[config.mk]
export PLATFORM = ihp-sg13g2
export DESIGN_NAME = stopwatch_ctrl
export DESIGN_NICKNAME = d
export VERILOG_FILES = /design/src/rtl/stopwatch_pkg.sv /design/src/rtl/stopwatch_ctrl_btn_debounce.sv /design/src/rtl/stopwatch_ctrl.sv
export SDC_FILE = /design/constraint.sdc
export NUM_CORES = 1
export LEC_CHECK = 0
export BUFFER_PORTS_ARGS = -buffer_cell sg13g2_buf_4
export CORE_ASPECT_RATIO = 0.6
export CORE_MARGIN = 20
export CORE_UTILIZATION = 40
export DETAILED_ROUTE_END_ITERATION = 10
export PLACE_DENSITY_LB_ADDON = 0.15
export RECOVER_POWER = 50
export SETUP_SLACK_MARGIN = 0.2
export SKIP_CTS_REPAIR_TIMING = 1
export SYNTH_ARGS = -nofsm -noshare
export SYNTH_HDL_FRONTEND = slang
export SYNTH_SLANG_ARGS = --single-unit
[constraint.sdc]
create_clock -name clk100MHz -period 1.4 [get_ports clk100MHz]
set_clock_uncertainty 0.2 [all_clocks]
set_input_delay 0.07 -clock clk100MHz [delete_from_list [all_inputs] [get_ports clk100MHz]]
set_output_delay 0.07 -clock clk100MHz [all_outputs]
set_load 0.01 [all_outputs]
[src/rtl/stopwatch_pkg.sv]
// Shared definitions for the stopwatch control slice.
//   sw_state_t              run-control FSM state, encoding visible on state_o
//   DEFAULT_DEBOUNCE_CYCLES 10 ms of stable input at 100 MHz
//   DEFAULT_SYNC_STAGES     synchroniser depth per button
//   sw_next                 next-state function of the run-control FSM
package stopwatch_pkg;

  typedef enum logic [1:0] {
    IDLE  = 2'd0,
    RUN   = 2'd1,
    LAP   = 2'd2,
    PAUSE = 2'd3
  } sw_state_t;

  localparam int DEFAULT_DEBOUNCE_CYCLES = 1_000_000;
  localparam int DEFAULT_SYNC_STAGES     = 2;

  // Pulses are prioritised stop > start > lap; a lower-priority pulse in the
  // same cycle as a higher one is simply dropped.
  function automatic sw_state_t sw_next(input sw_state_t s,
                                        input logic start,
                                        input logic stop,
                                        input logic lap);
    sw_state_t n;
    n = s;
    case (s)
      IDLE: begin
        if (stop)       n = IDLE;
        else if (start) n = RUN;
      end
      RUN: begin
        if (stop)       n = PAUSE;
        else if (start) n = RUN;
        else if (lap)   n = LAP;
      end
      LAP: begin
        if (stop)       n = PAUSE;
        else if (start) n = LAP;
        else if (lap)   n = RUN;
      end
      PAUSE: begin
        if (stop)       n = IDLE;
        else if (start) n = RUN;
      end
      default: n = IDLE;
    endcase
    return n;
  endfunction

endpackage

[src/rtl/stopwatch_ctrl_btn_debounce.sv]
// btn_debounce: conditions one raw push-button.
//   clk100MHz  in  system clock, posedge
//   rst        in  synchronous reset, active high
//   btn_raw    in  asynchronous raw button level
//   btn_level  out debounced button level
//   btn_press  out one-cycle pulse on a debounced 0->1 change
module btn_debounce
  import stopwatch_pkg::*;
#(
  parameter int DEBOUNCE_CYCLES = DEFAULT_DEBOUNCE_CYCLES,
  parameter int SYNC_STAGES     = DEFAULT_SYNC_STAGES
) (
  input  logic clk100MHz,
  input  logic rst,
  input  logic btn_raw,
  output logic btn_level,
  output logic btn_press
);

  localparam int CW = $clog2(DEBOUNCE_CYCLES + 1);
  // Accepting on the increment that would reach DEBOUNCE_CYCLES means the
  // counter never actually holds that value, so it cannot wrap.
  localparam logic [CW-1:0] LAST = CW'(DEBOUNCE_CYCLES - 1);

  logic [SYNC_STAGES-1:0] sync;
  logic [CW-1:0]          cnt;
  logic                   stable;
  logic                   stable_q;
  logic                   synced;

  assign synced    = sync[SYNC_STAGES-1];
  assign btn_level = stable;

  // Synchroniser, debounce counter and press-edge register. The press pulse
  // comes from a delayed copy of the stable level, which adds one cycle of
  // latency but keeps the pulse a clean registered output.
  always_ff @(posedge clk100MHz) begin
    if (rst) begin
      sync      <= '0;
      cnt       <= '0;
      stable    <= 1'b0;
      stable_q  <= 1'b0;
      btn_press <= 1'b0;
    end else begin
      sync <= {sync[SYNC_STAGES-2:0], btn_raw};
      if (synced == stable) begin
        cnt <= '0;
      end else if (cnt >= LAST) begin
        stable <= synced;
        cnt    <= '0;
      end else begin
        cnt <= cnt + 1'b1;
      end
      stable_q  <= stable;
      btn_press <= stable & ~stable_q;
    end
  end

endmodule

[src/rtl/stopwatch_ctrl.sv]
// stopwatch_ctrl: button conditioning plus run-control FSM feeding the
// stopwatch counter.
//   clk100MHz  in  system clock, posedge
//   rst        in  synchronous reset, active high
//   start_btn  in  raw start button
//   stop_btn   in  raw stop button
//   lap_btn    in  raw lap button
//   count_en   out counter enable (RUN or LAP), registered
//   count_clr  out one-cycle counter clear, registered
//   lap_hold   out display freeze (LAP), registered
//   state_o    out FSM state: IDLE=0 RUN=1 LAP=2 PAUSE=3
module stopwatch_ctrl
  import stopwatch_pkg::*;
#(
  parameter int DEBOUNCE_CYCLES = DEFAULT_DEBOUNCE_CYCLES,
  parameter int SYNC_STAGES     = DEFAULT_SYNC_STAGES
) (
  input  logic       clk100MHz,
  input  logic       rst,
  input  logic       start_btn,
  input  logic       stop_btn,
  input  logic       lap_btn,
  output logic       count_en,
  output logic       count_clr,
  output logic       lap_hold,
  output logic [1:0] state_o
);

  logic      start_press;
  logic      stop_press;
  logic      lap_press;
  logic [2:0] unused_levels;
  sw_state_t state;
  sw_state_t next;
  logic      clr_req;

  btn_debounce #(.DEBOUNCE_CYCLES(DEBOUNCE_CYCLES), .SYNC_STAGES(SYNC_STAGES)) u_start (
    .clk100MHz(clk100MHz), .rst(rst), .btn_raw(start_btn),
    .btn_level(unused_levels[0]), .btn_press(start_press)
  );

  btn_debounce #(.DEBOUNCE_CYCLES(DEBOUNCE_CYCLES), .SYNC_STAGES(SYNC_STAGES)) u_stop (
    .clk100MHz(clk100MHz), .rst(rst), .btn_raw(stop_btn),
    .btn_level(unused_levels[1]), .btn_press(stop_press)
  );

  btn_debounce #(.DEBOUNCE_CYCLES(DEBOUNCE_CYCLES), .SYNC_STAGES(SYNC_STAGES)) u_lap (
    .clk100MHz(clk100MHz), .rst(rst), .btn_raw(lap_btn),
    .btn_level(unused_levels[2]), .btn_press(lap_press)
  );

  // A stop pulse clears the counter whenever it lands the FSM in IDLE, i.e.
  // from IDLE itself or from PAUSE.
  always_comb begin
    next    = sw_next(state, start_press, stop_press, lap_press);
    clr_req = stop_press && ((state == IDLE) || (state == PAUSE));
  end

  // Outputs decode the next state so they change on the same edge as the
  // state register; count_en is low in IDLE, so it never overlaps count_clr.
  always_ff @(posedge clk100MHz) begin
    if (rst) begin
      state     <= IDLE;
      count_en  <= 1'b0;
      count_clr <= 1'b0;
      lap_hold  <= 1'b0;
    end else begin
      state     <= next;
      count_en  <= (next == RUN) || (next == LAP);
      lap_hold  <= (next == LAP);
      count_clr <= clr_req;
    end
  end

  assign state_o = state;

endmodule
Word level (Yosys, flattened, before mapping)
Index checks and enable logic that the tools add are counted.
Widths: inputs -> output; s select.
Storage, ports and cells
  register bits after elaboration: 80
  output and inout port bits: 5
  logic and storage cells: 62
Cells by class
  $add $sub $neg: 3
  magnitude comparators: 3
  equality and inequality tests: 8
  muxes and demuxes: 9
  bitwise gates (word level): 9
  reductions and logical operators: 11
Operators with widths (number)
  $add 20x1->20 const B: 3
  $ge 20x20->1 const B: 3
  $mux 2: 8
  $reduce_or 3->1: 3
  $eq 2x2->1 const B: 3
  $not 1->1: 6
  $pmux 2 s3: 1
  $reduce_and 2->1: 3
  $eq 2x1->1 const B: 2
  $and 1x1->1: 3
  $eq 1x1->1: 3
  $logic_not 2->1: 1
  $logic_or 1x1->1: 2
  $reduce_or 2->1: 1
  $logic_and 1x1->1: 1

Depth between registers and ports, before layout
Gate-level depths: netlist (run 1).
  depth after elaboration: 6
  mapped depth: 8
  gate-level depth less buffers: 5

Hierarchy
Synthesis (run 1) repeated with hierarchy kept, for this count alone.
Second synthesis, totals
  cells, all modules: 356
  area, all modules: 6878.4 sq um
By module, submodules not included
  btn_debounce: times used 3, cells each 108, area each 2128.3 sq um, seq. area each 1224.7 sq um
  stopwatch_ctrl: times used 1, cells each 32, area each 493.5 sq um, seq. area each 244.9 sq um

Worst setup path after synthesis (run 1)
OpenSTA, ideal clock, no wires.
  path type: flip-flop to flip-flop
  start: register u_start.cnt[0]
  end: register u_start.cnt[13]
  arrival time: 1.019 ns
  data required time: 1.080 ns
  slack: 0.062 ns
  cell stages (with the launch flop): 7
  path buffers: 1
  period minus slack after synthesis: 1.338 ns
  cells stage by stage: dfrbpq_1 and4_1 nand3_1 a221oi_1 a21o_1 buf_8 nor2_1
Between the ends
  cells in the longest elaborated chain, start to end: 2
Ends and longest elaborated chain
  from (decl): RTL line stopwatch_ctrl_btn_debounce.sv:26  | logic [CW-1:0] cnt;
  from (signal assigned): RTL line stopwatch_ctrl_btn_debounce.sv:52  | cnt <= cnt + 1'b1;
  $ge 20x20->1: RTL line stopwatch_ctrl_btn_debounce.sv:48  | end else if (cnt >= LAST) begin
  $reduce_or 3->1 (no source line)
Parallel ways exist; a longest one is shown, timed or not.
A chain may end at the register's enable or synchronous reset.

Worst setup path after layout (run 1)
  start: register u_lap.cnt[13]
  end: register u_lap.cnt[1]
Between the ends
  cells in the longest elaborated chain, start to end: 2
Ends and longest elaborated chain (RTL line)
  from (decl): stopwatch_ctrl_btn_debounce.sv:26
  from (signal assigned): stopwatch_ctrl_btn_debounce.sv:52
  $ge 20x20->1: stopwatch_ctrl_btn_debounce.sv:48
  $reduce_or 3->1 (no source line)
Every way passes these cells.

==> impl_metrics.prom, run 1 <==
# TYPE chip_impl_metric gauge
chip_impl_info{name="result_of_the_run",value="finished, violations left"} 1
chip_impl_info{name="violations",value="fanout limit, setup timing"} 1
chip_impl_metric{name="grt_antenna_before_repair",unit=""} 0
chip_impl_metric{name="power_density",unit="nW/µm²"} 605
chip_impl_metric{name="clock_path_buffers",unit=""} 2
chip_impl_metric{name="maxClockFrequency",unit="GHz"} 0.700
chip_impl_info{name="root_buffer",value="sg13g2_buf_8"} 1
chip_impl_metric{name="synth.lib_cells_used.distinct",unit=""} 33
chip_impl_metric{name="port_buffers",unit=""} 9
chip_impl_metric{name="cts_num_sinks",unit=""} 80
chip_impl_metric{name="floorplan.die.height",unit="µm"} 142
chip_impl_metric{name="initial_util",unit="%"} 41.6
chip_impl_metric{name="wl_per_cell",unit="µm"} 18.7
chip_impl_info{name="yosys_most_used_dff",value="sg13g2_dfrbpq_1"} 1
chip_impl_metric{name="drt_wirelength",unit="µm"} 10500
chip_impl_metric{name="grt_pass1_wl",unit="µm"} 16500
chip_impl_metric{name="groute.usage.overall",unit="%"} 4.77
chip_impl_metric{name="cellLeakagePower",unit="nW"} 502
chip_impl_metric{name="number_of_max_fanout_violations_in_the_final_report",unit=""} 1
chip_impl_metric{name="postSynthCellCount",unit=""} 371
chip_impl_metric{name="clk_pin_slew",unit="ns"} 0.03
chip_impl_metric{name="slew_violations",unit=""} 0
chip_impl_metric{name="area.growth.synth_to_final",unit="%"} 37.8
chip_impl_metric{name="route.detailed.drc",unit=""} 0
chip_impl_metric{name="cts-htree-levels",unit=""} 4
chip_impl_metric{name="fin_total_pwr",unit="mW"} 5.79
chip_impl_metric{name="nWellTaps",unit=""} 0
chip_impl_metric{name="yosys_warnings",unit=""} 1
chip_impl_metric{name="final_core_util",unit="%"} 57.3
chip_impl_metric{name="arrival",unit="ns"} 1.40
chip_impl_metric{name="route.vias.total",unit=""} 2822
chip_impl_metric{name="worst-path-max-fanout",unit=""} 5
chip_impl_metric{name="final_antenna_net_count",unit=""} 0
chip_impl_metric{name="antenna-diode-count",unit=""} 0
chip_impl_metric{name="synth_area",unit="µm²"} 6950
chip_impl_metric{name="post_synth.cell_area_avg",unit="µm²"} 18.7
chip_impl_metric{name="reg2reg_slack",unit="ns"} -0.03
chip_impl_metric{name="design.die.area",unit="µm²"} 29900
chip_impl_metric{name="final_min_period_over_clock_period",unit="%"} 102
chip_impl_metric{name="final.setup.worst_slack",unit="ns"} -0.0290
chip_impl_metric{name="finalSetupTns",unit="ns"} -0.282
chip_impl_metric{name="yosysSeqAreaShare",unit="%"} 56.4
chip_impl_metric{name="die_w",unit="µm"} 210
chip_impl_metric{name="place_congestion",unit=""} 0.460
chip_impl_metric{name="dpl_cell_area",unit="µm²"} 7990
chip_impl_info{name="worst_setup_path_end_kind",value="flip-flop"} 1
chip_impl_metric{name="nFillCells",unit=""} 887
chip_impl_info{name="path_class",value="reg -> reg"} 1
chip_impl_metric{name="final_hold_viol_count",unit=""} 0
chip_impl_metric{name="detail_route.iter0.violations",unit=""} 78
chip_impl_metric{name="core.rowCount",unit=""} 26
chip_impl_metric{name="design.core.area",unit="µm²"} 16700
chip_impl_metric{name="final_layout_size_suffix_gt1_share",unit="%"} 25.8
chip_impl_metric{name="finalInstanceArea",unit="µm²"} 9570
chip_impl_info{name="hold_class",value="reg -> reg"} 1
chip_impl_metric{name="final_nets",unit=""} 556
chip_impl_metric{name="dp_hpwl",unit="µm"} 7270
chip_impl_metric{name="global_route.overflow_total",unit=""} 0
chip_impl_metric{name="slew_headroom",unit="%"} 90.6
chip_impl_metric{name="worst_pin_slew",unit="ns"} 0.237
chip_impl_metric{name="ios",unit=""} 10
chip_impl_metric{name="timing.final.setup_violations",unit=""} 19
chip_impl_info{name="setup_repair_after_global_routing_missed_its_margin",value="true"} 1
chip_impl_metric{name="critical_path_data_required_time",unit="ns"} 1.37
chip_impl_metric{name="vdd_ir_drop_max",unit="µV"} 10700
chip_impl_metric{name="routed_via_density",unit=""} 5.01
chip_impl_metric{name="first_global_vias",unit=""} 2952
chip_impl_metric{name="drt_pre_antenna_iters",unit=""} 4
chip_impl_metric{name="clkLatencyLatePin",unit="ns"} 0.29
chip_impl_metric{name="maxCapViolations",unit=""} 0
chip_impl_info{name="clock_tree_from_tritoncts",value="done"} 1
chip_impl_metric{name="maximum_number_of_pins_on_one_net_before_global_route_repair",unit=""} 17
chip_impl_metric{name="tritoncts.num_buffers",unit=""} 17
chip_impl_metric{name="final_period_minus_worst_setup_slack",unit="ns"} 1.43
chip_impl_metric{name="synth_register_bits",unit=""} 80
chip_impl_info{name="start_kind",value="flip-flop"} 1
## cell usage in the layout, fill, tap and decap left out, types with 3 or more instances in the layout
master,Yosys,final
sg13g2_a21oi_1,13,6
sg13g2_a21oi_2,0,7
sg13g2_a221oi_1,3,3
sg13g2_and2_1,5,5
sg13g2_and3_1,3,3
sg13g2_and4_1,10,9
sg13g2_buf_1,3,70
sg13g2_buf_16,0,16
sg13g2_buf_2,2,9
sg13g2_buf_4,1,5
sg13g2_buf_8,4,13
sg13g2_dfrbpq_1,80,54
sg13g2_dfrbpq_2,0,26
sg13g2_dlygate4sd2_1,0,3
sg13g2_dlygate4sd3_1,0,7
sg13g2_inv_1,11,11
sg13g2_mux2_1,3,3
sg13g2_nand2_1,20,18
sg13g2_nand3_1,19,19
sg13g2_nand4_1,15,15
sg13g2_nor2_1,64,10
sg13g2_nor2_2,1,55
sg13g2_nor2b_1,18,18
sg13g2_nor3_1,8,8
sg13g2_nor4_2,2,7
sg13g2_o21ai_1,8,8
sg13g2_or2_1,4,4
sg13g2_tiehi,1,80
sg13g2_xnor2_1,25,25
sg13g2_xor2_1,31,31
## critical path: stages (launching register included)
cell and delay [ns]:
sg13g2_dfrbpq_2 0.19, sg13g2_or4_1 0.24, sg13g2_o21ai_1 0.19, sg13g2_a21o_1 0.13, sg13g2_a21oi_2 0.16, sg13g2_buf_2 0.15, sg13g2_nor2_2 0.05
## cell type report
type,count,area (µm²),area share (%)
Timing Repair Buffer,92,1000,10.5
Sequential cell,80,3970,41.4
Tie cell,80,581,6.07
Multi-Input combinational cell,269,3110,32.5
Clock buffer,31,851,8.89
Inverter,11,59.9,0.625
## flip-flops by register name, summed over array words and instances (netlist names)
name	cells
u_start.btn_press	1
u_lap.btn_level	1
u_start.cnt	20
u_start.sync	2
count_en	1
u_stop.cnt	20
u_lap.sync	2
count_clr	1
u_lap.btn_press	1
u_stop.btn_press	1
lap_hold	1
u_stop.sync	2
u_lap.stable_q	1
u_lap.cnt	20
u_start.stable_q	1
state_o	2
u_start.btn_level	1
u_stop.btn_level	1
u_stop.stable_q	1
## synth_stat cells, types with 3 or more instances
master	count	area [µm²]
sg13g2_nor3_1	8	72.6
sg13g2_buf_8	4	94.3
sg13g2_o21ai_1	8	72.6
sg13g2_buf_1	3	21.8
sg13g2_a21o_1	3	38.1
sg13g2_a21oi_1	13	118
sg13g2_xor2_1	31	450
sg13g2_nor4_1	5	54.4
sg13g2_mux2_1	3	54.4
sg13g2_nor2b_1	18	163
sg13g2_nor2_1	64	464
sg13g2_xnor2_1	25	363
sg13g2_inv_1	11	59.9
sg13g2_a221oi_1	3	43.5
sg13g2_nand2_1	20	145
sg13g2_dfrbpq_1	80	3920
sg13g2_nand3_1	19	172
sg13g2_and3_1	3	38.1
sg13g2_and2_1	5	45.4
sg13g2_or2_1	4	36.3
sg13g2_nand4_1	15	163
sg13g2_and4_1	10	145
## power breakdown
| part | switching, mW | internal [mW] | total [mW] |
|---|---|---|---|
| registers | 0.00301 | 3.11 | 3.11 |
| logic | 0.0581 | 0.0445 | 0.103 |
| clock network | 0.754 | 1.82 | 2.57 |
| total | 0.815 | 4.97 | 5.79 |
## layer usage
layer / track usage (%) / wire [µm] / vias to the layer above
Metal2: 10.5 / 5440 / 1198
Metal4: 0 / 29 / 0
Metal5: 0 / 0 / -
Metal1: - / - / 1614
Metal3: 8.77 / 5040 / 10
## cell families (layout without fill, tap and decap cells)
kind of cell	count (synthesis)	count (layout)	synth area share, %
AO/OA/AOI/OAI	29	29	4.23
flip-flops	80	80	56.4
XOR/XNOR	56	56	11.7
other	1	80	0.104
AND/OR/NAND/NOR	181	181	23.8
buffers and inverters	21	134	3.00
multiplexers	3	3	0.784
## through the flow
step / hold slack, ns / worst slack [ns] / std cells
after floorplan: -0.0399 / 0.0947 / 450
after CTS: -0.295 / -0.120 / 528
after detailed placement: 0.0214 / -0.105 / 497
final: 0.0250 / -0.0290 / 563
after global placement: 0.0186 / -0.115 / 497
after global routing: 0.0237 / -0.0934 / 563
## worst paths after layout
| kind | from | end | cells past startpoint |
|---|---|---|---|
| min reg2reg | u_start.stable_q | u_start.btn_press | 1 |
| max reg2reg | u_lap.cnt[13] | u_lap.cnt[1] | 6 |
| max | u_lap.cnt[13] | u_lap.cnt[1] | 6 |
| min | u_start.stable_q | u_start.btn_press | 1 |
Power figures use the tool's default switching activity.
==> inputs of run 2 (changes only) <==
Settings changed: SYNTH_HIERARCHICAL set to 1.
==> run 2 against run 1 <==
The run still ends with fanout limit, setup timing unresolved. Via count is 0.14% lower. Sequential power about the same. Die area is 0.76% lower. Count of clock-buffer cells in the layout rose by 1. Worst hold slack gained 0.0055 ns. Maximum frequency up 1.2%. Wire length increased by 0.88%. Critical path depth up 2. Setup slack better by 0.017 ns. Critical endpoint is now u_stop/cnt[18]. Highest routed layer unchanged.
==> impl_metrics.prom, run 2 <==
# TYPE chip_impl_metric gauge
chip_impl_info{name="result_of_the_run",value="finished, violations left"} 1
chip_impl_info{name="violations",value="fanout limit, setup timing"} 1
chip_impl_metric{name="detail_route.iter0.violations",unit=""} 115
chip_impl_info{name="hold-path-endpoint",value="u_stop/btn_press"} 1
chip_impl_metric{name="vdd_ir_drop_max",unit="µV"} 10400
chip_impl_metric{name="maxCapViolations",unit=""} 0
chip_impl_metric{name="grt_antenna_before_repair",unit=""} 0
chip_impl_metric{name="design.die.area",unit="µm²"} 29600
chip_impl_info{name="path_class",value="reg -> reg"} 1
chip_impl_metric{name="finalSetupTns",unit="ns"} -0.0119
chip_impl_info{name="busiest_layer",value="Metal2"} 1
chip_impl_metric{name="nFillCells",unit=""} 884
chip_impl_metric{name="slew_headroom",unit="%"} 91.0
chip_impl_metric{name="floorplan.die.height",unit="µm"} 142
chip_impl_metric{name="synth_register_bits",unit=""} 80
chip_impl_info{name="setup_repair_after_global_routing_missed_its_margin",value="true"} 1
chip_impl_info{name="path_cells",value="buf_2, nand4_1, buf_2, nor4_2, buf_2, nand3_1, xor2_1, nor2_2"} 1
chip_impl_metric{name="clock_path_buffers",unit=""} 2
chip_impl_metric{name="route.detailed.drc",unit=""} 0
chip_impl_info{name="mostFrequentLayoutCell",value="sg13g2_tiehi"} 1
chip_impl_metric{name="worst-path-max-fanout",unit=""} 4
chip_impl_metric{name="drt_pre_antenna_iters",unit=""} 4
chip_impl_info{name="hold_class",value="reg -> reg"} 1
chip_impl_metric{name="tritoncts.num_buffers",unit=""} 17
chip_impl_info{name="hp-start",value="u_stop/stable_q"} 1
chip_impl_info{name="synth.most_common_cell",value="sg13g2_dfrbpq_1"} 1
chip_impl_metric{name="grt_pass1_wl",unit="µm"} 15800
chip_impl_info{name="worst_setup_path_end_kind",value="flip-flop"} 1
chip_impl_metric{name="slew_violations",unit=""} 0
chip_impl_metric{name="gr-usage-metal3",unit="%"} 8.24
chip_impl_metric{name="synth.lib_cells_used.distinct",unit=""} 28
chip_impl_metric{name="maximum_number_of_pins_on_one_net_before_global_route_repair",unit=""} 17
chip_impl_metric{name="final_core_util",unit="%"} 57.7
chip_impl_metric{name="post-place-cells",unit=""} 485
chip_impl_metric{name="timing.final.setup_violations",unit=""} 1
chip_impl_metric{name="nWellTaps",unit=""} 0
chip_impl_metric{name="wl_per_cell",unit="µm"} 19.1
chip_impl_metric{name="min_path_cells",unit=""} 1
chip_impl_metric{name="port_buffers",unit=""} 9
chip_impl_info{name="yosys_most_used_dff",value="sg13g2_dfrbpq_1"} 1
chip_impl_metric{name="die_w",unit="µm"} 209
chip_impl_metric{name="clkLatencyLatePin",unit="ns"} 0.30
chip_impl_metric{name="core.rowCount",unit=""} 26
chip_impl_metric{name="final_period_minus_worst_setup_slack",unit="ns"} 1.41
chip_impl_metric{name="final_min_period_over_clock_period",unit="%"} 101
chip_impl_info{name="crit-reg2reg-capture",value="u_stop/cnt[18]"} 1
chip_impl_metric{name="dp_hpwl",unit="µm"} 7050
chip_impl_metric{name="first_global_vias",unit=""} 2800
chip_impl_metric{name="critical_path_data_required_time",unit="ns"} 1.38
chip_impl_metric{name="ios",unit=""} 10
chip_impl_metric{name="clk_pin_slew",unit="ns"} 0.03
chip_impl_info{name="root_buffer",value="sg13g2_buf_8"} 1
chip_impl_info{name="library_cell_appearing_most_often_on_the_critical_path",value="sg13g2_buf_2"} 1
chip_impl_info{name="highest_count_cells_in_the_layout_ignoring_fill_and_taps",value="80 x sg13g2_tiehi, 75 x sg13g2_buf_1, 60 x sg13g2_dfrbpq_1"} 1
chip_impl_metric{name="final.setup.worst_slack",unit="ns"} -0.0119
chip_impl_metric{name="power_density",unit="nW/µm²"} 605
chip_impl_metric{name="r2r_cells",unit=""} 8
chip_impl_metric{name="globalRoutemetal2Util",unit="%"} 10.7
chip_impl_metric{name="final_layout_size_suffix_gt1_share",unit="%"} 24.6
chip_impl_metric{name="cellLeakagePower",unit="nW"} 498
chip_impl_metric{name="finalNonFillerCells",unit=""} 556
chip_impl_metric{name="maxClockFrequency",unit="GHz"} 0.708
chip_impl_info{name="slowest_stage",value="sg13g2_dfrbpq_1"} 1
chip_impl_metric{name="antenna-diode-count",unit=""} 0
chip_impl_info{name="clock_tree_from_tritoncts",value="done"} 1
chip_impl_metric{name="worst_pin_slew",unit="ns"} 0.227
chip_impl_metric{name="final_hold_viol_count",unit=""} 0
chip_impl_metric{name="routed_via_density",unit=""} 5.07
chip_impl_metric{name="initial_util",unit="%"} 41.4
chip_impl_info{name="largestRegisters",value="u_lap/cnt: 20 flops, u_start/cnt: 20 flops, u_stop/cnt: 20 flops"} 1
chip_impl_metric{name="cts_num_sinks",unit=""} 80
chip_impl_metric{name="cts-htree-levels",unit=""} 4
chip_impl_metric{name="worst_setup_slack_before_clock_tree_synthesis",unit="ns"} -0.0594
chip_impl_metric{name="post_synth.cell_area_avg",unit="µm²"} 19.3
chip_impl_metric{name="arrival",unit="ns"} 1.39
chip_impl_metric{name="yosys_warnings",unit=""} 6
chip_impl_info{name="netlist.top_cell.by_area",value="sg13g2_dfrbpq_1"} 1
chip_impl_metric{name="metal4_track_demand_over_resource_in_global_routing",unit="%"} 0
chip_impl_metric{name="synth_top_area_share",unit="%"} 57.0
chip_impl_metric{name="yosysSeqAreaShare",unit="%"} 57.0
chip_impl_info{name="start_kind",value="flip-flop"} 1
chip_impl_metric{name="final_antenna_net_count",unit=""} 0
chip_impl_metric{name="place_congestion",unit=""} 0.474
chip_impl_metric{name="area.growth.synth_to_final",unit="%"} 39.3
chip_impl_metric{name="postSynthCellCount",unit=""} 356
chip_impl_metric{name="design.core.area",unit="µm²"} 16600
chip_impl_metric{name="groute.usage.overall",unit="%"} 4.66
chip_impl_metric{name="final_nets",unit=""} 548
chip_impl_info{name="main_area_contributors_after_synthesis",value="sg13g2_dfrbpq_1 57%, sg13g2_nor2_1 6.6%, sg13g2_xnor2_1 6.3%"} 1
chip_impl_metric{name="drt_wirelength",unit="µm"} 10600
chip_impl_metric{name="synth_area",unit="µm²"} 6880
chip_impl_info{name="synth_common_cells",value="80 x sg13g2_dfrbpq_1, 63 x sg13g2_nor2_1, 30 x sg13g2_xnor2_1, 28 x sg13g2_xor2_1, 24 x sg13g2_nand3_1"} 1
chip_impl_metric{name="route.vias.total",unit=""} 2818
chip_impl_metric{name="global_route.overflow_total",unit=""} 0
chip_impl_metric{name="number_of_max_fanout_violations_in_the_final_report",unit=""} 1
chip_impl_info{name="timing.rr.start",value="u_stop/cnt[1]"} 1
chip_impl_metric{name="worst_path_largest_cell_delay",unit="ns"} 0.18
chip_impl_metric{name="reg2reg_slack",unit="ns"} -0.01
==> run 2: cell count changes after synthesis, moves of 5 or more <==
cell             before  now
sg13g2_nand3_1       19   24
sg13g2_a21oi_1       13    4
sg13g2_o21ai_1        8    3
sg13g2_xnor2_1       25   30
sg13g2_nand2b_1       1    6
==> run 2: cells by family (layout without fill, tap and decap cells) <==
family,after synthesis,in the layout,share of synthesized area [%]
and+or+nand+nor,185,185,24.7
DFF,80,80,57.0
AOI/OAI and AO/OA,12,12,1.98
muxes,4,4,1.08
other,4,80,0.422
buffers and inverters,13,137,2.61
xor gates and xnor gates,58,58,12.2
==> run 2: how the worst max path moves through the flow <==
stage / start / slack [ns] / end / cells after the start
detailed placement: u_stop/cnt[0] / -0.06 / u_stop/cnt[18] / 7
global placement: u_stop/cnt[12] / -0.01 / u_stop/cnt[18] / 6
CTS: u_stop/cnt[0] / -0.07 / u_stop/cnt[18] / 7
floorplan: u_lap/cnt[4] / 0.14 / u_lap/cnt[18] / 5
finish: u_stop/cnt[1] / -0.01 / u_stop/cnt[18] / 8
global route: u_stop/cnt[1] / -0.11 / u_stop/cnt[18] / 8
==> run 2: power by group <==
part,switching [mW],total [mW],internal [mW]
Combinational,0.0555,0.101,0.0454
Sequential,0.00297,3.11,3.11
Clock,0.756,2.58,1.83
Total,0.815,5.80,4.98
==> run 2: worst max-delay path: cells and delay by family, from the launching register on <==
family        cells  cell delay [ns]
simple gates      4             0.43
buf+inv           3             0.35
flops             1             0.18
xor+xnor          1             0.13
==> run 2: cell type report <==
class	count	area (µm²)	area share (%)
Inverter	7	38.1	0.398
Tie cell	80	581	6.06
Clock buffer	32	858	8.96
Sequential cell	80	3960	41.3
Multi-Input combinational cell	259	3010	31.5
Timing Repair Buffer	98	1130	11.8
==> run 2: stage by stage <==
stage                     hold slack (ns)  power (mW)  instance area, µm²
after floorplan                   -0.0772        3.19                7640
after global placement             0.0190        3.20                7990
after detailed placement           0.0224        3.20                7990
after CTS                          -0.294        5.81                8850
after global routing               0.0376        5.94                9580
final                              0.0304        5.80                9580
==> run 2: routing by layer <==
metal	routed length, µm	vias up
Metal1	-	1586
Metal2	5690	1220
Metal3	4870	12
Metal4	36	0
Metal5	0	-
